[src/rtl/spawn_pkg.sv]
// Shared types and default constants for the spawn controller and its slots.
package spawn_pkg;

  typedef enum logic {
    READY = 1'b0,
    COOL  = 1'b1
  } cool_state_e;

  localparam int DEF_N_SLOTS  = 4;
  localparam int DEF_DATA_W   = 8;
  localparam int DEF_LIFE_W   = 10;
  localparam int DEF_LIFETIME = 600;
  localparam int DEF_COOLDOWN = 30;

  function automatic logic [7:0] sat_inc8(input logic [7:0] value);
    if (value == 8'hFF) begin
      return 8'hFF;
    end else begin
      return value + 8'd1;
    end
  endfunction

endpackage

[src/rtl/spawn_slot.sv]
// One spawn slot: occupancy flag, stored type and a lifetime counter that
// counts down on frame ticks.
module spawn_slot
  import spawn_pkg::*;
#(
  parameter int DATA_W   = DEF_DATA_W,
  parameter int LIFE_W   = DEF_LIFE_W,
  parameter int LIFETIME = DEF_LIFETIME
) (
  input  logic              clk,
  input  logic              rst_n,
  input  logic              load,
  input  logic [DATA_W-1:0] data,
  input  logic              tick,
  input  logic              kill,
  input  logic              clear,
  output logic              active,
  output logic [DATA_W-1:0] slot_type
);

  logic              active_r;
  logic [DATA_W-1:0] type_r;
  logic [LIFE_W-1:0] life_r;

  // Slot state: load only ever targets a free slot, so it cannot pre-empt a kill of a live object.
  always_ff @(posedge clk or negedge rst_n) begin
    if (!rst_n) begin
      active_r <= 1'b0;
      type_r   <= {DATA_W{1'b0}};
      life_r   <= {LIFE_W{1'b0}};
    end else if (clear) begin
      active_r <= 1'b0;
      type_r   <= {DATA_W{1'b0}};
      life_r   <= {LIFE_W{1'b0}};
    end else if (load) begin
      active_r <= 1'b1;
      type_r   <= data;
      life_r   <= LIFE_W'(LIFETIME);
    end else if (kill) begin
      active_r <= 1'b0;
      type_r   <= {DATA_W{1'b0}};
      life_r   <= {LIFE_W{1'b0}};
    end else if (tick && active_r) begin
      if (life_r <= LIFE_W'(1)) begin
        active_r <= 1'b0;
        type_r   <= {DATA_W{1'b0}};
        life_r   <= {LIFE_W{1'b0}};
      end else begin
        life_r <= life_r - LIFE_W'(1);
      end
    end else begin
      life_r <= life_r;
    end
  end

  assign active    = active_r;
  assign slot_type = type_r;

endmodule

[src/rtl/spawn_ctrl.sv]
// Spawn controller: allocates requests to the lowest free slot, enforces a
// post-spawn cooldown and counts rejected requests.
module spawn_ctrl
  import spawn_pkg::*;
#(
  parameter int N_SLOTS  = DEF_N_SLOTS,
  parameter int DATA_W   = DEF_DATA_W,
  parameter int LIFE_W   = DEF_LIFE_W,
  parameter int LIFETIME = DEF_LIFETIME,
  parameter int COOLDOWN = DEF_COOLDOWN
) (
  input  logic                      clk,
  input  logic                      rst_n,
  input  logic                      data_valid,
  input  logic [DATA_W-1:0]         data,
  input  logic                      tick,
  input  logic [N_SLOTS-1:0]        despawn,
  input  logic                      clear,
  output logic [N_SLOTS-1:0]        active,
  output logic [N_SLOTS*DATA_W-1:0] slot_type,
  output logic                      spawned,
  output logic                      dropped,
  output logic [7:0]                drop_cnt
);

  localparam int COOL_W = (COOLDOWN > 0) ? $clog2(COOLDOWN + 1) : 1;

  logic [N_SLOTS-1:0] active_s;
  logic [N_SLOTS-1:0] free_s;
  logic [N_SLOTS-1:0] grant_s;
  logic [N_SLOTS-1:0] load_s;
  logic               req_s;
  logic               accept_s;
  logic               reject_s;

  cool_state_e        state_r;
  logic [COOL_W-1:0]  cool_r;
  logic               spawned_r;
  logic               dropped_r;
  logic [7:0]         drop_cnt_r;

  // Request qualification and lowest-index free-slot priority encoder.
  always_comb begin
    req_s    = data_valid && (data != {DATA_W{1'b0}}) && !clear;
    free_s   = ~active_s;
    grant_s  = free_s & (~free_s + N_SLOTS'(1'b1));
    accept_s = req_s && (|free_s) && (state_r == READY);
    reject_s = req_s && !accept_s;
    if (accept_s) begin
      load_s = grant_s;
    end else begin
      load_s = {N_SLOTS{1'b0}};
    end
  end

  for (genvar g = 0; g < N_SLOTS; g++) begin : g_slot
    spawn_slot #(
      .DATA_W  (DATA_W),
      .LIFE_W  (LIFE_W),
      .LIFETIME(LIFETIME)
    ) u_slot (
      .clk      (clk),
      .rst_n    (rst_n),
      .load     (load_s[g]),
      .data     (data),
      .tick     (tick),
      .kill     (despawn[g]),
      .clear    (clear),
      .active   (active_s[g]),
      .slot_type(slot_type[g*DATA_W +: DATA_W])
    );
  end

  // Cooldown FSM plus registered accept/reject pulses and the drop counter.
  always_ff @(posedge clk or negedge rst_n) begin
    if (!rst_n) begin
      state_r    <= READY;
      cool_r     <= {COOL_W{1'b0}};
      spawned_r  <= 1'b0;
      dropped_r  <= 1'b0;
      drop_cnt_r <= 8'd0;
    end else begin
      spawned_r <= accept_s;
      dropped_r <= reject_s;
      if (reject_s) begin
        drop_cnt_r <= sat_inc8(drop_cnt_r);
      end
      if (clear) begin
        state_r <= READY;
        cool_r  <= {COOL_W{1'b0}};
      end else begin
        case (state_r)
          READY: begin
            if (accept_s && (COOLDOWN != 0)) begin
              state_r <= COOL;
              cool_r  <= COOL_W'(COOLDOWN);
            end
          end
          COOL: begin
            if (tick) begin
              if (cool_r <= COOL_W'(1)) begin
                state_r <= READY;
                cool_r  <= {COOL_W{1'b0}};
              end else begin
                cool_r <= cool_r - COOL_W'(1);
              end
            end
          end
          default: begin
            state_r <= READY;
            cool_r  <= {COOL_W{1'b0}};
          end
        endcase
      end
    end
  end

  assign active   = active_s;
  assign spawned  = spawned_r;
  assign dropped  = dropped_r;
  assign drop_cnt = drop_cnt_r;

endmodule

[config.mk]
export PLATFORM = ihp-sg13g2
export DESIGN_NAME = spawn_ctrl
export DESIGN_NICKNAME = d
export VERILOG_FILES = /design/src/rtl/spawn_pkg.sv /design/src/rtl/spawn_slot.sv /design/src/rtl/spawn_ctrl.sv
export SDC_FILE = /design/constraint.sdc
export NUM_CORES = 1
export LEC_CHECK = 0
export ABC_AREA = 1
export BUFFER_PORTS_ARGS = -buffer_cell sg13g2_buf_2
export CAP_MARGIN = 30
export CORE_MARGIN = 24
export CORE_UTILIZATION = 39
export CTS_BUF_LIST = sg13g2_buf_16
export CTS_CLUSTER_SIZE = 7
export DETAILED_ROUTE_END_ITERATION = 6
export HOLD_SLACK_MARGIN = 0.02
export PLACE_DENSITY = 0.73
export SLEW_MARGIN = 20
export SYNTH_ARGS = -nofsm -noshare
export SYNTH_HDL_FRONTEND = slang
export SYNTH_SLANG_ARGS = --single-unit
[constraint.sdc]
create_clock -name clk -period 0.9 [get_ports clk]
set_input_delay 0.09 -clock clk [delete_from_list [all_inputs] [get_ports clk]]
set_output_delay 0.09 -clock clk [all_outputs]
set_load 0.05 [all_outputs]
==> results.cfg, run 1 <==
[run_status]
status = finished with violations
failed_checks = max-fanout violations, negative setup slack

[synthesis]
synth.avg_cell_area_um2 = 14.6
syn_area_mm2 = 0.00863
synth_cells = 593
synth_cell_types = 29
synth_top_area_share_pct = 52.2
synth_area_leaders = dfrbpq_1, nand2_1, nor2_1
yosys_most_used_dff = dfrbpq_1
syn_nets = 610
yosysSeqAreaShare_pct = 52.2
synth_top_area_cell = dfrbpq_1
synth.most_common_cell = nand2_1
synth_common_cells = nand2_1, dfrbpq_1, inv_1, nor2_1, o21ai_1
ys_seq_elements = 92
ys_warn_count = 1

[setup_path]
critPathLaunchType = flop
cp_num_buf_inv = 2
endpoint_kind = flop
worstSetupPathType = reg2reg
worstPathArrival_ns = 1.17
crit_family = simple AND/OR/NAND/NOR gates
cp.required_ns = 1.00
path_max_fanout = 8
cp_slowest_cell = dfrbpq_2
slowest_delay_ns = 0.20
crit_chain = nand2_2, nor2_2, a21oi_2, nand2_2, nor2b_2, buf_2, a21oi_2, buf_8, nand2_1, nand2_1

[cts]
cts_root_buf = buf_16
cts-htree-levels = 4
clock_latency_ns = 0.22
cts_buffers = 17
cts_buffer_depth = 2
cts-hold-fix-buffers = 0
cts_tree = done
numClockSinks = 92
clk_pin_slew_ns = 0.03

[grt]
antenna_found_initial = 0
grt_overflow = 0
grt_usage_pct = 6.75
grt_pass1_wl_um = 30300
grt_pass1_vias = 4738
grt_max_degree = 17

[sta]
min_period_ns = 1.07
fanout_violations = 1
hold_viol = 0
setup_ws_ns = -0.173
final_max_slew_viol_count = 0
fin_setup_tns_ns = -10.86
setup_violations = 89
finClkSkew_ns = 0.00871
fin_crit_sh_pct = 119
worst_pin_slew_ns = 0.221
fmax_ghz = 0.932
slew-limit-headroom_pct = 91.2
rsz0062_at_grt = yes

[cells_and_area]
fill_cells = 1125
syn2layout_area_growth_pct = 40.5
nNetsFinal = 856
postLayoutCoreUtil_pct = 56.9
antenna_cells = 0
drive_gt1_share_pct = 32.9

[floorplan]
die_area_mm2 = 0.0387
fp.dieW_um = 197
die_y_um = 197
start_util_pct = 40.5
ios = 63
num_rows = 38
core_mm2 = 0.0213
taps = 0

[power]
powerDensity_mw_per_mm2 = 1350
ir_drop_mv = 22.1
leakagePower_uw = 0.673
p_total_uw = 16300

[detailed_routing]
wl_metal3_um = 7720
drt_iter0_drc = 207
metal2Wirelength_um = 11400
post_drt_wl_per_cell_um = 23.0
dr.pass1.iters = 4
wirelength_um = 19600
ant_nets = 0
num_vias = 4675
metal4_length_um = 497
vias_per_cell = 5.49
post-route-drc-count = 0

[place]
dp_slack_ns = -0.231
port_buffers = 62
hpwl_um = 14800
gp_congestion = 0.523

[run]
max_cap_violations = 0

[worst_hold_path]
hold_path_class = in2async
[final timing paths]
path                       cells past startpoint  slack [ns]                            end                           from
max reg2reg                                   10       -0.17  g_slot[2].u_slot.slot_type[4]        g_slot[0].u_slot.active
max in group asynchronous                      3        0.45     g_slot[3].u_slot.life_r[8]                          rst_n
min in group clk                               4        0.18  g_slot[0].u_slot.slot_type[4]                        data[4]
max                                           10       -0.17  g_slot[2].u_slot.slot_type[4]        g_slot[0].u_slot.active
min reg2reg                                    2        0.28  g_slot[1].u_slot.slot_type[2]  g_slot[1].u_slot.slot_type[2]
min                                            1        0.15     g_slot[1].u_slot.life_r[2]                          rst_n
[report_power, final]
part	internal (µW)	total, µW	switching [µW]
clock	2770	4090	1320
combinational	2250	5310	3060
sequential	6630	6940	311
total	11700	16300	4680
[kinds of logic after synthesis]
logic type      count (synthesis)  share of synthesized area (%)
flops                          92                           52.2
compound gates                 69                           7.63
xor+xnor                       19                           3.19
simple gates                  342                           31.4
mux                             1                          0.210
buf+inv                        70                           5.40
[flip-flops by register name, indices dropped and copies added, names as in the netlist]
signal                   cells
dropped                      1
g_slot.u_slot.slot_type     32
state_r                      1
g_slot.u_slot.active         4
cool_r                       5
spawned                      1
g_slot.u_slot.life_r        40
drop_cnt                     8
[routing by layer]
layer	up-vias	part of all wire [%]	GRT usage, %
Metal5	-	0	0
Metal4	0	2.5	0.0342
Metal3	105	39	9.75
Metal2	2108	58	18.1
Metal1	2462	-	-
[per-stage QoR]
step / cell area, µm² / hold WS, ns / instances
after detailed placement: 10500 / 0.277 / 798
after CTS: 11900 / 0.143 / 844
final: 12100 / 0.154 / 852
after global routing: 12100 / 0.149 / 852
after floorplan: 8780 / 0.187 / 593
after global placement: 10500 / 0.274 / 798
[placed cells by master (no fill, tap or decap), drive strengths merged, types with 3 or more instances in the layout]
cell    synthesis  layout
buf            16     260
nand2         230     230
dfrbpq         92      92
inv            54      69
nor2           49      49
a21oi          35      35
o21ai          32      32
nand3          22      22
xnor2          18      18
nand4          11      11
nor2b          10      10
nand2b          7       7
nor4            4       4
nor3            4       4
nand3b          3       3
[final cells by class]
class / count / area [µm²] / share of cell area [%]
Clock buffer: 17 / 771 / 6.36
Inverter: 54 / 328 / 2.71
Multi-Input combinational cell: 431 / 4090 / 33.7
Timing Repair Buffer: 243 / 2340 / 19.3
Clock inverter: 15 / 81.6 / 0.673
Sequential cell: 92 / 4520 / 37.3
[repair_timing]
item | in CTS | in global routing
pin swaps | 19 | 17
setup endpoints to repair | 89 | 92
setup buffers | 16 | 11
endpoints found under the hold margin | 0 | 0
gates resized for setup | 80 | 46
(Power assumes the default switching activity.)
==> run 2, diff against run 1 <==
--- a/config.mk
+++ b/config.mk
@@ -14,7 +14,7 @@
 export CTS_CLUSTER_SIZE = 7
 export DETAILED_ROUTE_END_ITERATION = 6
 export HOLD_SLACK_MARGIN = 0.02
-export PLACE_DENSITY = 0.73
+export PLACE_DENSITY = 0.7
 export SLEW_MARGIN = 20
 export SYNTH_ARGS = -nofsm -noshare
 export SYNTH_HDL_FRONTEND = slang
==> constraint.sdc (replaced) <==
create_clock -name clk -period 1 [get_ports clk]
set_input_delay 0.1 -clock clk [delete_from_list [all_inputs] [get_ports clk]]
set_output_delay 0.1 -clock clk [all_outputs]
set_load 0.05 [all_outputs]
==> results.cfg, run 2 (synthesized netlist as in run 1, its figures left out) <==
[cells_and_area]
regMostFlops = g_slot.u_slot.life_r
largest_reg_flops = 40
multi_input_area_mm2 = 0.00401
postLayoutCoreUtil_pct = 54.9
fill_cells = 1163
syn2layout_area_growth_pct = 35.5
antenna_cells = 0
drive_gt1_share_pct = 30.8
regArea_mm2 = 0.00453
layout_common_cells = nand2_1, buf_1, buf_2
layout_commonest_cell = nand2_1
nNetsFinal = 824
fin_cells = 819

[setup_path]
slowest_delay_ns = 0.18
r2r_cells = 9
cp.depth = 9
cp_slowest_cell = dfrbpq_1
cp_num_buf_inv = 3
regToRegEndpoint = g_slot[1].u_slot.slot_type[6]
worst-r2r-setup-slack_ns = -0.10
cp.required_ns = 1.10
path_max_fanout = 8
r2r-start = g_slot[2].u_slot.active
crit_chain = inv_2, nor2_2, a21oi_2, nand2_2, buf_1, nor2b_2, buf_8, nand2_1, nand2_2
critPathLaunchType = flop
worstPathArrival_ns = 1.20
endpoint_kind = flop
worstSetupPathType = reg2reg
crit_family = simple AND/OR/NAND/NOR gates
cpMostUsedCell = nand2_2
critPathLaunch = g_slot[2].u_slot.active
endpoint = g_slot[1].u_slot.slot_type[6]

[detailed_routing]
dr.pass1.iters = 4
wirelength_um = 19100
post-route-drc-count = 0
vias_per_cell = 5.56
drt_iter0_drc = 296
ant_nets = 0
num_vias = 4552
post_drt_wl_per_cell_um = 23.3

[run]
max_cap_violations = 0

[grt]
antenna_found_initial = 0
grt_max_degree = 17
grt_pass1_wl_um = 29100
grt_pass1_vias = 4521
grt_usage_pct = 6.47
grt_overflow = 0

[worst_hold_path]
hold_path_class = in2reg
holdCritStartpoint = data[5]

[cts]
cts_buffer_depth = 2
clock_latency_ns = 0.23
cts_tree = done
numClockSinks = 92
cts-hold-fix-buffers = 0
cts_root_buf = buf_16
cts_buffers = 17
clk_pin_slew_ns = 0.03
cts-htree-levels = 4

[sta]
final_max_slew_viol_count = 0
setup_violations = 57
setup_ws_ns = -0.103
worst_pin_slew_ns = 0.224
slew-limit-headroom_pct = 91.1
rsz0062_at_grt = yes
min_period_ns = 1.10
fanout_violations = 1
fin_crit_sh_pct = 110
finClkSkew_ns = 0.0162
fmax_ghz = 0.907
hold_viol = 0

[power]
leakagePower_uw = 0.689
powerDensity_mw_per_mm2 = 1230
ir_drop_mv = 19.0

[floorplan]
die_area_mm2 = 0.0387
die_y_um = 197
taps = 0
start_util_pct = 40.5
num_rows = 38
core_mm2 = 0.0213
ios = 63
fp.dieW_um = 197

[run_status]
status = finished with violations
failed_checks = max-fanout violations, negative setup slack

[place]
dp_slack_ns = -0.114
dpl.cell_count = 764
hpwl_um = 14100
gp_congestion = 0.546
port_buffers = 62
-- run 2: cell types whose count changed in the layout (fill, tap and decap cells not counted), sizes merged --
cell / previous run / this run
buf: 260 / 228
inv: 69 / 68
-- run 2: where the power goes --
part           switching [µW]  internal [µW]
sequential                386           5970
clock                    1190           2490
combinational            2510           1870
total                    4080          10300
-- run 2: worst min-delay path by stage --
stage,slack (ns),endpoint,depth (start not counted)
floorplan,0.20,cool_r[0],0
global placement,0.28,g_slot[2].u_slot.slot_type[5],2
detailed placement,0.28,g_slot[2].u_slot.slot_type[7],2
CTS,0.16,g_slot[3].u_slot.slot_type[5],4
global route,0.17,g_slot[3].u_slot.slot_type[5],4
finish,0.19,g_slot[3].u_slot.slot_type[5],4
-- run 2: worst register-to-register path, delay by kind of cell, from the launching register on --
family	cells	stage delay, ns
AOI/OAI and AO/OA	1	0.09
buffers and inverters	3	0.27
DFF	1	0.18
and+or+nand+nor	5	0.44
-- run 2: timing repair --
action                     4_1_cts  5_1_grt
hold endpoints to repair         0        0
setup endpoints to repair       55       89
pin swaps                       18       29
gates resized for setup         31       91
setup buffers                   11       20
-- run 2: final cells by class --
type	instances	share of cell area [%]
clock buffer	17	6.59
clock inverter	14	0.651
inverter	54	2.75
multi-input combinational	431	34.3
sequential	92	38.7
timing repair buffer	211	17.1
-- run 2: routing by layer --
layer   wire, µm  GRT usage (%)  vias up
Metal1         -              -     2393
Metal2     10500           16.8     2056
Metal5         0              0        -
Metal4       612         0.0911        0
Metal3      7960           9.79      103
-- run 2: stage by stage --
step                      total power, µW  hold WS, ns  cell area [µm²]  TNS [ns]
final                               14400        0.187            11700     -2.58
after global routing                15100        0.167            11700     -7.13
after CTS                           14000        0.162            11200     -1.07
after detailed placement            10200        0.280            10100     -4.88
after global placement              10000        0.276            10100     -2.06
after floorplan                      8820        0.197             8640    -0.182
